`config.mk`:
```
export PLATFORM = asap7
export DESIGN_NAME = button_conditioner
export DESIGN_NICKNAME = d
export VERILOG_FILES = /design/src/rtl/button_pkg.sv /design/src/rtl/button_channel.sv /design/src/rtl/button_conditioner.sv
export SDC_FILE = /design/constraint.sdc
export NUM_CORES = 1
export LEC_CHECK = 0
export ABC_AREA = 1
export BUFFER_PORTS_ARGS = -buffer_cell BUFx3_ASAP7_75t_R
export CAP_MARGIN = 25
export CORE_MARGIN = 1
export CORE_UTILIZATION = 35
export CORNER = TC
export CTS_CLUSTER_SIZE = 8
export DETAILED_ROUTE_END_ITERATION = 10
export PLACE_DENSITY_LB_ADDON = 0.05
export SLEW_MARGIN = 20
export SYNTH_ARGS = -nofsm -noshare
export SYNTH_HDL_FRONTEND = slang
export SYNTH_SLANG_ARGS = --single-unit
```
`constraint.sdc`:
```
# times in ps, capacitances in fF
create_clock -name clock -period 270 [get_ports clock]
set_input_delay 54 -clock clock [delete_from_list [all_inputs] [get_ports clock]]
set_output_delay 54 -clock clock [all_outputs]
set_load 2 [all_outputs]
```
`src/rtl/button_pkg.sv`:
```
// button_pkg: shared types and helpers for the button conditioner.
//   btn_state_t : per-channel debounce / auto-repeat FSM state
//   cnt_width   : counter width able to hold 0 .. max_count-1 (never 0 bits)
//   max_int     : larger of two integers, for sizing a shared counter
package button_pkg;

  typedef enum logic [2:0] {
    ST_RELEASED     = 3'd0,
    ST_PRESS_PEND   = 3'd1,
    ST_HELD_DELAY   = 3'd2,
    ST_HELD_REPEAT  = 3'd3,
    ST_RELEASE_PEND = 3'd4
  } btn_state_t;

  function automatic int cnt_width(input int max_count);
    int w;
    w = $clog2(max_count);
    return (w < 1) ? 1 : w;
  endfunction

  function automatic int max_int(input int a, input int b);
    return (a > b) ? a : b;
  endfunction

endpackage

```
`src/rtl/button_channel.sv`:
```
// button_channel: one conditioned button.
//   clock, reset   : sole clock, synchronous active-high reset
//   raw            : asynchronous button input
//   repeat_en      : auto-repeat enable (synchronous)
//   level          : debounced level
//   press          : one-cycle strobe on level 0->1
//   release_stb    : one-cycle strobe on level 1->0
//   repeat_stb     : one-cycle auto-repeat strobe while held
// The strobe ports carry a _stb suffix because "release" and "repeat" are
// reserved words in SystemVerilog.
module button_channel
  import button_pkg::*;
#(
  parameter int STABLE_CYCLES = 1_000_000,
  parameter int SYNC_STAGES   = 2,
  parameter int REPEAT_DELAY  = 50_000_000,
  parameter int REPEAT_PERIOD = 10_000_000
) (
  input  logic clock,
  input  logic reset,
  input  logic raw,
  input  logic repeat_en,
  output logic level,
  output logic press,
  output logic release_stb,
  output logic repeat_stb
);

  localparam int SC_W = cnt_width(STABLE_CYCLES);
  localparam int RC_W = cnt_width(max_int(REPEAT_DELAY, REPEAT_PERIOD));

  localparam logic [SC_W-1:0] SC_ZERO = {SC_W{1'b0}};
  localparam logic [SC_W-1:0] SC_ONE  = SC_W'(1);
  localparam logic [SC_W-1:0] SC_LAST = SC_W'(STABLE_CYCLES - 1);
  localparam logic [RC_W-1:0] RC_ZERO = {RC_W{1'b0}};
  localparam logic [RC_W-1:0] RC_ONE  = RC_W'(1);
  localparam logic [RC_W-1:0] RC_DELAY_LAST  = RC_W'(REPEAT_DELAY - 1);
  localparam logic [RC_W-1:0] RC_PERIOD_LAST = RC_W'(REPEAT_PERIOD - 1);

  logic [SYNC_STAGES-1:0] sync_q, sync_d;
  btn_state_t             state_q, state_d;
  logic [SC_W-1:0]        sc_q, sc_d;
  logic [RC_W-1:0]        rc_q, rc_d;
  logic                   level_q, level_d;
  logic                   press_q, press_d;
  logic                   release_q, release_d;
  logic                   repeat_q, repeat_d;
  logic                   s;

  // Synchroniser chain: bit 0 samples raw, the top bit is the usable value s.
  always_comb begin
    sync_d = {sync_q[SYNC_STAGES-2:0], raw};
  end

  assign s = sync_q[SYNC_STAGES-1];

  // Next-state logic for debounce window, level, strobes and repeat timer.
  always_comb begin
    state_d   = state_q;
    sc_d      = sc_q;
    rc_d      = rc_q;
    level_d   = level_q;
    press_d   = 1'b0;
    release_d = 1'b0;
    repeat_d  = 1'b0;
    case (state_q)
      ST_RELEASED: begin
        if (s) begin
          state_d = ST_PRESS_PEND;
          sc_d    = SC_ONE;
        end else begin
          sc_d = SC_ZERO;
        end
      end
      ST_PRESS_PEND: begin
        if (!s) begin
          // a single cycle of agreement discards the whole window
          state_d = ST_RELEASED;
          sc_d    = SC_ZERO;
        end else if (sc_q == SC_LAST) begin
          state_d = ST_HELD_DELAY;
          sc_d    = SC_ZERO;
          rc_d    = RC_ZERO;
          level_d = 1'b1;
          press_d = 1'b1;
        end else begin
          sc_d = sc_q + SC_ONE;
        end
      end
      ST_HELD_DELAY, ST_HELD_REPEAT: begin
        if (!s) begin
          // rc is left untouched; every exit from RELEASE_PEND reloads it
          state_d = ST_RELEASE_PEND;
          sc_d    = SC_ONE;
        end else if (!repeat_en) begin
          state_d = ST_HELD_DELAY;
          rc_d    = RC_ZERO;
        end else if (state_q == ST_HELD_DELAY) begin
          if (rc_q == RC_DELAY_LAST) begin
            state_d  = ST_HELD_REPEAT;
            rc_d     = RC_ZERO;
            repeat_d = 1'b1;
          end else begin
            rc_d = rc_q + RC_ONE;
          end
        end else begin
          if (rc_q == RC_PERIOD_LAST) begin
            rc_d     = RC_ZERO;
            repeat_d = 1'b1;
          end else begin
            rc_d = rc_q + RC_ONE;
          end
        end
      end
      ST_RELEASE_PEND: begin
        if (s) begin
          // glitch while held: silently resume holding, repeat delay restarts
          state_d = ST_HELD_DELAY;
          sc_d    = SC_ZERO;
          rc_d    = RC_ZERO;
        end else if (sc_q == SC_LAST) begin
          state_d   = ST_RELEASED;
          sc_d      = SC_ZERO;
          rc_d      = RC_ZERO;
          level_d   = 1'b0;
          release_d = 1'b1;
        end else begin
          sc_d = sc_q + SC_ONE;
        end
      end
      default: begin
        state_d = ST_RELEASED;
        sc_d    = SC_ZERO;
        rc_d    = RC_ZERO;
        level_d = 1'b0;
      end
    endcase
  end

  // State, counter and output registers with synchronous reset.
  always_ff @(posedge clock) begin
    if (reset) begin
      sync_q    <= {SYNC_STAGES{1'b0}};
      state_q   <= ST_RELEASED;
      sc_q      <= SC_ZERO;
      rc_q      <= RC_ZERO;
      level_q   <= 1'b0;
      press_q   <= 1'b0;
      release_q <= 1'b0;
      repeat_q  <= 1'b0;
    end else begin
      sync_q    <= sync_d;
      state_q   <= state_d;
      sc_q      <= sc_d;
      rc_q      <= rc_d;
      level_q   <= level_d;
      press_q   <= press_d;
      release_q <= release_d;
      repeat_q  <= repeat_d;
    end
  end

  assign level       = level_q;
  assign press       = press_q;
  assign release_stb = release_q;
  assign repeat_stb  = repeat_q;

endmodule

```
`src/rtl/button_conditioner.sv`:
```
// button_conditioner: CHANNELS independent push-button conditioners.
//   clock, reset   : sole clock, synchronous active-high reset
//   raw            : asynchronous button inputs, active-high
//   repeat_en      : per-channel auto-repeat enable
//   level          : debounced levels
//   press          : one-cycle strobes on level 0->1
//   release_stb    : one-cycle strobes on level 1->0
//   repeat_stb     : one-cycle auto-repeat strobes
module button_conditioner
  import button_pkg::*;
#(
  parameter int CHANNELS      = 5,
  parameter int STABLE_CYCLES = 1_000_000,
  parameter int SYNC_STAGES   = 2,
  parameter int REPEAT_DELAY  = 50_000_000,
  parameter int REPEAT_PERIOD = 10_000_000
) (
  input  logic                clock,
  input  logic                reset,
  input  logic [CHANNELS-1:0] raw,
  input  logic [CHANNELS-1:0] repeat_en,
  output logic [CHANNELS-1:0] level,
  output logic [CHANNELS-1:0] press,
  output logic [CHANNELS-1:0] release_stb,
  output logic [CHANNELS-1:0] repeat_stb
);

  for (genvar i = 0; i < CHANNELS; i++) begin : g_ch
    button_channel #(
      .STABLE_CYCLES(STABLE_CYCLES),
      .SYNC_STAGES  (SYNC_STAGES),
      .REPEAT_DELAY (REPEAT_DELAY),
      .REPEAT_PERIOD(REPEAT_PERIOD)
    ) u_channel (
      .clock      (clock),
      .reset      (reset),
      .raw        (raw[i]),
      .repeat_en  (repeat_en[i]),
      .level      (level[i]),
      .press      (press[i]),
      .release_stb(release_stb[i]),
      .repeat_stb (repeat_stb[i])
    );
  end

endmodule

```
==> results.yml, run 1 <==
status:
  status: "complete, but fails checks"
  failed_checks: "negative setup slack"
floorplanning:
  io_pins: 32
  fp.dieH_um: 29.9
  die_w_um: 29.9
  dieArea_um2: 897
  start_util: 0.352
  num_rows: 103
  core_area_um2: 776
power:
  leakage_uw: 0.426
  power_uw: 3400
  p_comb_frac: 0.158
  clkPwrFrac: 0.469
  switching_share: 0.255
  p_per_area_nw_per_um2: 9260
  switchingPower_uw: 866
  intPower_uw: 2530
  seqPwrFrac: 0.372
  peakVddDrop_mv: 4.40
cells_and_area:
  nNetsFinal: 2931
  fin_util: 0.473
  fin_cells: 3186
  fillers: 4093
  syn2layout_area_growth_pct: 34.2
  drive_above_1_share: 0.433
  stdcell_area_um2: 367
  antenna_cells: 0
detailed_routing:
  wire_per_inst_um: 1.77
  route.detailed.drc: 0
  drtIter0Drc: 235
  vias: 19700
  wl_um: 5650
  drt_pre_antenna_iters: 4
  ant_nets: 0
  vias_per_cell: 6.18
synthesis:
  synth_top_area_share: 0.293
  synthAdderAreaFrac: 0
  synth_comb_area_leader: "simple AND/OR/NAND/NOR gates"
  yosys-top-cells-count: "362 x NAND2x1, 301 x NOR2x1, 275 x DFFHQNx1"
  ys_top_cells_by_area: "DFFHQNx1 29%, NAND2x1 12%, NOR2x1 9.6%"
  syn_area_per_cell_um2: 0.120
  yosysWarnings: 1
  synth_compound_area_frac: 0.173
  yosys.area_share.simple: 0.405
  synth-seq-area-share: 0.293
  synth_fp_nets: 2290
  async_reset_ff_frac: 0
  synth_ff_type: "DFFHQNx1"
  syn-cell-area_um2: 273
  synth.most_common_cell: "NAND2x1"
  yosysTopAreaCell: "DFFHQNx1"
  synth.distinct_cells: 42
  synth-seq-cells: 275
  synthXorXnorAreaFrac: 0.0493
  syn_inst: 2278
timing:
  slew_headroom: 0.720
  timing.fmax_ghz: 3.45
  rsz0062_at_grt: "true"
  fin_skew_ps: 10.8
  final.period_utilization: 1.07
  finalMaxSlewViolations: 0
  period_minus_slack_ps: 290
  worst_slack_ps: -20.0
  worst_pin_slew_ps: 89.5
  tns_ps: -1671
  hold_viol: 0
  setup_viol_count_final: 185
placed_design:
  numPortBuffers: 31
  dpl-instance-area_um2: 333
  dp_hpwl_um: 4190
  gp_congestion: 0.567
  placedCellCount: 3015
global_route:
  grt_pass1_wl_um: 9230
  grt_max_degree: 30
  grtUsagem2: 0.185
  grt_use_total: 0.0771
  grt_use_m3: 0.160
  busiest_layer: "M2"
  grt_overflow: 0
  grt_pass1_vias: 19400
  m4_usage: 0.0128
clock_tree:
  clk_latency_ps: 96
  clock_path_buffers: 3
  clkTransAtPathRegs_ps: 11
  root_buffer: "BUFx8"
  cts_made_buffers: 40
  tritoncts: "built"
  htreeDepth: 2
  clock_sinks: 275
worst_setup_path:
  critPathLaunchType: "flip-flop"
  required_ps: 348
  worstSetupPathType: "reg -> reg"
  crit_family: "simple AND/OR/NAND/NOR gates"
  worstPathMaxFanout: 7
  cp.arrival_ps: 368
  rrSetupSlack_ps: -20
  crit_chain: "NOR2x1 -> NAND3x1 -> NOR2x1 -> NAND3x1 -> NAND2x1 -> NOR2x1 -> NOR2x2 -> AO21x2 -> BUFx6f -> NOR2x1"
  crit_top_cell: "NOR2x1"
  critical_path.slowest_cell: "DFFHQNx1"
  endpoint_kind: "flip-flop"
  worst_path_largest_cell_delay_ps: 62
  crit_buf_inv: 1
run:
  maxCapViolCount: 0
worst_hold_path:
  hp-class: "in -> reg"
## cell usage in the layout (no fill, tap or decap), types with 5 or more instances in the layout
cell        n
NAND3x1    66
OR3x1      34
OAI22x1     6
BUFx3     568
NAND3x2    17
OAI21x1    73
NOR3x1     26
AND3x4      6
BUFx12f    10
AND2x4     19
NAND2x1   249
BUFx2      21
AO21x1    116
NOR3x2      9
OR2x2      10
NOR2x2     88
BUFx8       5
OA21x2     33
BUFx16f    36
BUFx6f     92
OR4x1      19
NOR2x1    267
INVx2      27
INVx1     249
AND4x1     13
AND2x2     73
AOI22x1     9
NAND2x2   131
AOI21x1   185
DFFHQNx1  273
XNOR2x2     6
AO21x2      5
AND3x1     65
INVx3      15
XOR2x2     77
## what timing repair did
| item | CTS | global route |
|---|---|---|
| resized for setup | 106 | 104 |
| pin swaps | 101 | 134 |
| gates cloned | 11 | 4 |
| hold buffers | 13 | 0 |
| setup buffers | 48 | 49 |
| endpoints found under the hold margin | 8 | 0 |
| endpoints found under the setup margin | 207 | 221 |
## final timing paths
| kind | from | to | cells past startpoint |
|---|---|---|---|
| max | g_ch[4].u_channel.sc_q[17] | g_ch[4].u_channel.sc_q[10] | 10 |
| min | repeat_en[0] | g_ch[0].u_channel.repeat_stb | 4 |
| max reg2reg | g_ch[4].u_channel.sc_q[17] | g_ch[4].u_channel.sc_q[10] | 10 |
| min reg2reg | g_ch[0].u_channel.sync_q[0] | g_ch[0].u_channel.sync_q[1] | 1 |
## power by group through the flow
stage | clock network [µW] | logic (µW) | registers (µW)
after global placement | 0 | 470 | 1290
after floorplan | 0 | 323 | 1290
after global routing | 1680 | 563 | 1260
after CTS | 1630 | 522 | 1270
final | 1600 | 538 | 1270
after detailed placement | 0 | 470 | 1290
## area by class of cell
class	instances	area (µm²)	share of cell area
multi-input cells	1620	184	0.503
flip-flops and latches	275	80.2	0.219
clock buffers	49	13.4	0.0364
repair buffers	687	67.1	0.183
inverters	295	13.9	0.0379
well taps	258	7.52	0.0205
clock inverters	2	0.292	0.000795
## registers in the layout, summed over array words and instances (netlist names)
name	flops
g_ch.u_channel.state_q	15
g_ch.u_channel.rc_q	130
g_ch.u_channel.repeat_stb	5
g_ch.u_channel.press	5
g_ch.u_channel.release_stb	5
g_ch.u_channel.level	5
g_ch.u_channel.sc_q	100
g_ch.u_channel.sync_q	10
## stage by stage
step / worst slack, ps / hold WS (ps)
global placement: -18.5 / 49.8
global route: -32.6 / 4.25
floorplan: -40.1 / 48.9
CTS: -18.4 / 1.76
finish: -20.0 / 8.72
detailed placement: -22.8 / 48.9
## kinds of logic after synthesis
kind of cell | count (synthesis)
XOR/XNOR | 84
buffers and inverters | 383
AND/OR/NAND/NOR | 1101
flip-flops | 275
AO/OA/AOI/OAI | 435
## worst min-delay path, delay by kind of cell
| kind | cells | cell delay [ps] |
|---|---|---|
| AND/OR/NAND/NOR | 2 | 31 |
| buffers and inverters | 2 | 28 |
## per-layer routing
layer  wire, µm  share of wire
M2         2520           0.45
M3         2810           0.50
M4          190          0.034
M5          121          0.021
M6            0              0
M7            0              0
No activity file was read; power rests on OpenSTA's default activity.
==> inputs of run 2 (changes only) <==
--- a/config.mk
+++ b/config.mk
@@ -14,6 +14,7 @@
 export CTS_CLUSTER_SIZE = 8
 export DETAILED_ROUTE_END_ITERATION = 10
 export PLACE_DENSITY_LB_ADDON = 0.05
+export REMOVE_ABC_BUFFERS = 1
 export SLEW_MARGIN = 20
 export SYNTH_ARGS = -nofsm -noshare
 export SYNTH_HDL_FRONTEND = slang
==> run 2 against run 1 <==
Net effect:
- the flow still finishes with violations (negative setup slack)
- first-iteration DRC count is 9.4% lower
- routed wire length is 1.2% lower
- count of clock-buffer cells in the layout is 7 lower
- sequential share of layout area is 0.77 points higher
- sequential cell count stayed put
- sequential power hardly changed
- final cell count is 1.9% lower
- critical endpoint is now g_ch[2].u_channel.rc_q[21]
- largest cell class unchanged
==> results.yml, run 2 (synthesis results as in run 1) <==
timing:
  slew_headroom: 0.719
  rsz0062_at_grt: "true"
  timing.fmax_ghz: 3.43
  worst_pin_slew_ps: 90.0
  setup_viol_count_final: 181
  worst_slack_ps: -21.9
  finalMaxSlewViolations: 0
  fin_skew_ps: 9.02
  tns_ps: -1729
  period_minus_slack_ps: 292
  hold_viol: 0
  final.period_utilization: 1.08
clock_tree:
  htreeDepth: 2
  clock_path_buffers: 3
  root_buffer: "BUFx8"
  cts_made_buffers: 40
  clk_latency_ps: 93
  clock_sinks: 275
  tritoncts: "built"
  clkTransAtPathRegs_ps: 10
placed_design:
  numPortBuffers: 31
  dp_hpwl_um: 4130
  placedCellCount: 2991
  gp_congestion: 0.549
worst_setup_path:
  worstPathMaxFanout: 7
  worst_path_largest_cell_delay_ps: 62
  endpoint_kind: "flip-flop"
  rr_endpoint: "g_ch[2].u_channel.rc_q[21]"
  rr_startpoint: "g_ch[2].u_channel.rc_q[13]"
  crit_chain: "NOR2x1 -> NAND2x1 -> NOR2x1 -> NAND3x1 -> AOI21x1 -> NOR3x1 -> BUFx6f -> OAI21x1 -> AOI21x1"
  required_ps: 339
  critical_path.slowest_cell: "DFFHQNx1"
  worstSetupPathType: "reg -> reg"
  reg2reg_depth: 9
  cp.arrival_ps: 361
  rrSetupSlack_ps: -22
  critPathLaunchType: "flip-flop"
power:
  p_per_area_nw_per_um2: 9380
  peakVddDrop_mv: 4.24
  leakage_uw: 0.402
detailed_routing:
  vias_per_cell: 6.14
  drt_pre_antenna_iters: 3
  ant_nets: 0
  wire_per_inst_um: 1.78
  drtIter0Drc: 213
  wl_um: 5580
  vias: 19200
  route.detailed.drc: 0
cells_and_area:
  fin_cells: 3127
  final_common_cell: "BUFx3"
  largest_reg_flops: 130
  syn2layout_area_growth_pct: 29.6
  nNetsFinal: 2881
  fillers: 4155
  largestRegisters: "g_ch.u_channel.rc_q (130), g_ch.u_channel.sc_q (100), g_ch.u_channel.state_q (15)"
  drive_above_1_share: 0.395
  largest-register: "g_ch.u_channel.rc_q"
  antenna_cells: 0
  most-common-layout-cells: "544 x BUFx3, 293 x NAND2x1, 280 x NOR2x1"
worst_hold_path:
  hold-path-cell-count: 3
  holdPathEnd: "g_ch[1].u_channel.sc_q[0]"
  hp-class: "in -> reg"
  hp-start: "reset"
status:
  failed_checks: "negative setup slack"
  status: "complete, but fails checks"
floorplanning:
  fp.dieH_um: 29.9
  start_util: 0.352
  io_pins: 32
  die_w_um: 29.9
  num_rows: 103
  dieArea_um2: 897
  core_area_um2: 776
global_route:
  grt_pass1_wl_um: 9070
  grt_overflow: 0
  grt_max_degree: 30
  grt_use_total: 0.0761
  grt_pass1_vias: 19000
run:
  maxCapViolCount: 0
==> run 2: changes by cell type in the layout (fill, tap and decap cells not counted), sizes merged <==
cell	change
BUF	-57
INV	-2
==> run 2: final cells by class <==
cell class              count  area, µm²  area share
inverters                 295       13.6      0.0385
repair buffers            637       60.9       0.172
multi-input cells        1620        179       0.506
well taps                 258       7.52      0.0212
clock buffers              42       12.9      0.0363
flip-flops and latches    275       80.2       0.226
==> run 2: worst max-delay path by stage <==
stage / start / depth (start not counted) / endpoint
floorplan: g_ch[3].u_channel.state_q[0] / 7 / g_ch[3].u_channel.sc_q[10]
global placement: g_ch[4].u_channel.sc_q[0] / 10 / g_ch[4].u_channel.sc_q[10]
detailed placement: g_ch[4].u_channel.sc_q[0] / 10 / g_ch[4].u_channel.sc_q[5]
CTS: g_ch[0].u_channel.sc_q[0] / 11 / g_ch[0].u_channel.rc_q[16]
global route: g_ch[2].u_channel.rc_q[13] / 9 / g_ch[2].u_channel.rc_q[21]
finish: g_ch[2].u_channel.rc_q[13] / 9 / g_ch[2].u_channel.rc_q[21]
==> run 2: timing repair <==
item / CTS / global route
setup buffers: 48 / 27
endpoints found under the hold margin: 6 / 0
endpoints found under the setup margin: 204 / 232
resized for setup: 104 / 98
pin swaps: 84 / 152
hold buffers: 11 / 0
cloned: 9 / 3
==> run 2: where the power goes <==
part,internal (µW),switching (µW)
sequential,1250,14.9
clock,1000,535
combinational,233,287
total,2480,838
==> run 2: critical path: cells and delay by family (launching register included) <==
kind | cells | cell delay, ps
buffers and inverters | 1 | 34
AND/OR/NAND/NOR | 5 | 121
flip-flops | 1 | 62
AO/OA/AOI/OAI | 3 | 48
==> run 2: layer usage <==
metal	up-vias	wire length (µm)	GRT usage
M3	343	2870	0.165
M4	83	189	0.0128
M5	0	107	0.0126
M2	10400	2410	0.176
M6	0	0	0
M1	8377	-	-
M7	-	0	0
==> run 2: stage by stage <==
stage,utilization,instance area [µm²],worst slack (ps),hold WS (ps),power (µW)
after floorplan,-,265,-107,47.7,1560
after global placement,0.416,323,-19.0,49.7,1760
after detailed placement,0.416,323,-19.9,50.0,1760
after CTS,0.447,347,-17.8,2.79,3350
after global routing,0.456,354,-32.3,6.94,3430
final,0.456,354,-21.9,12.3,3320
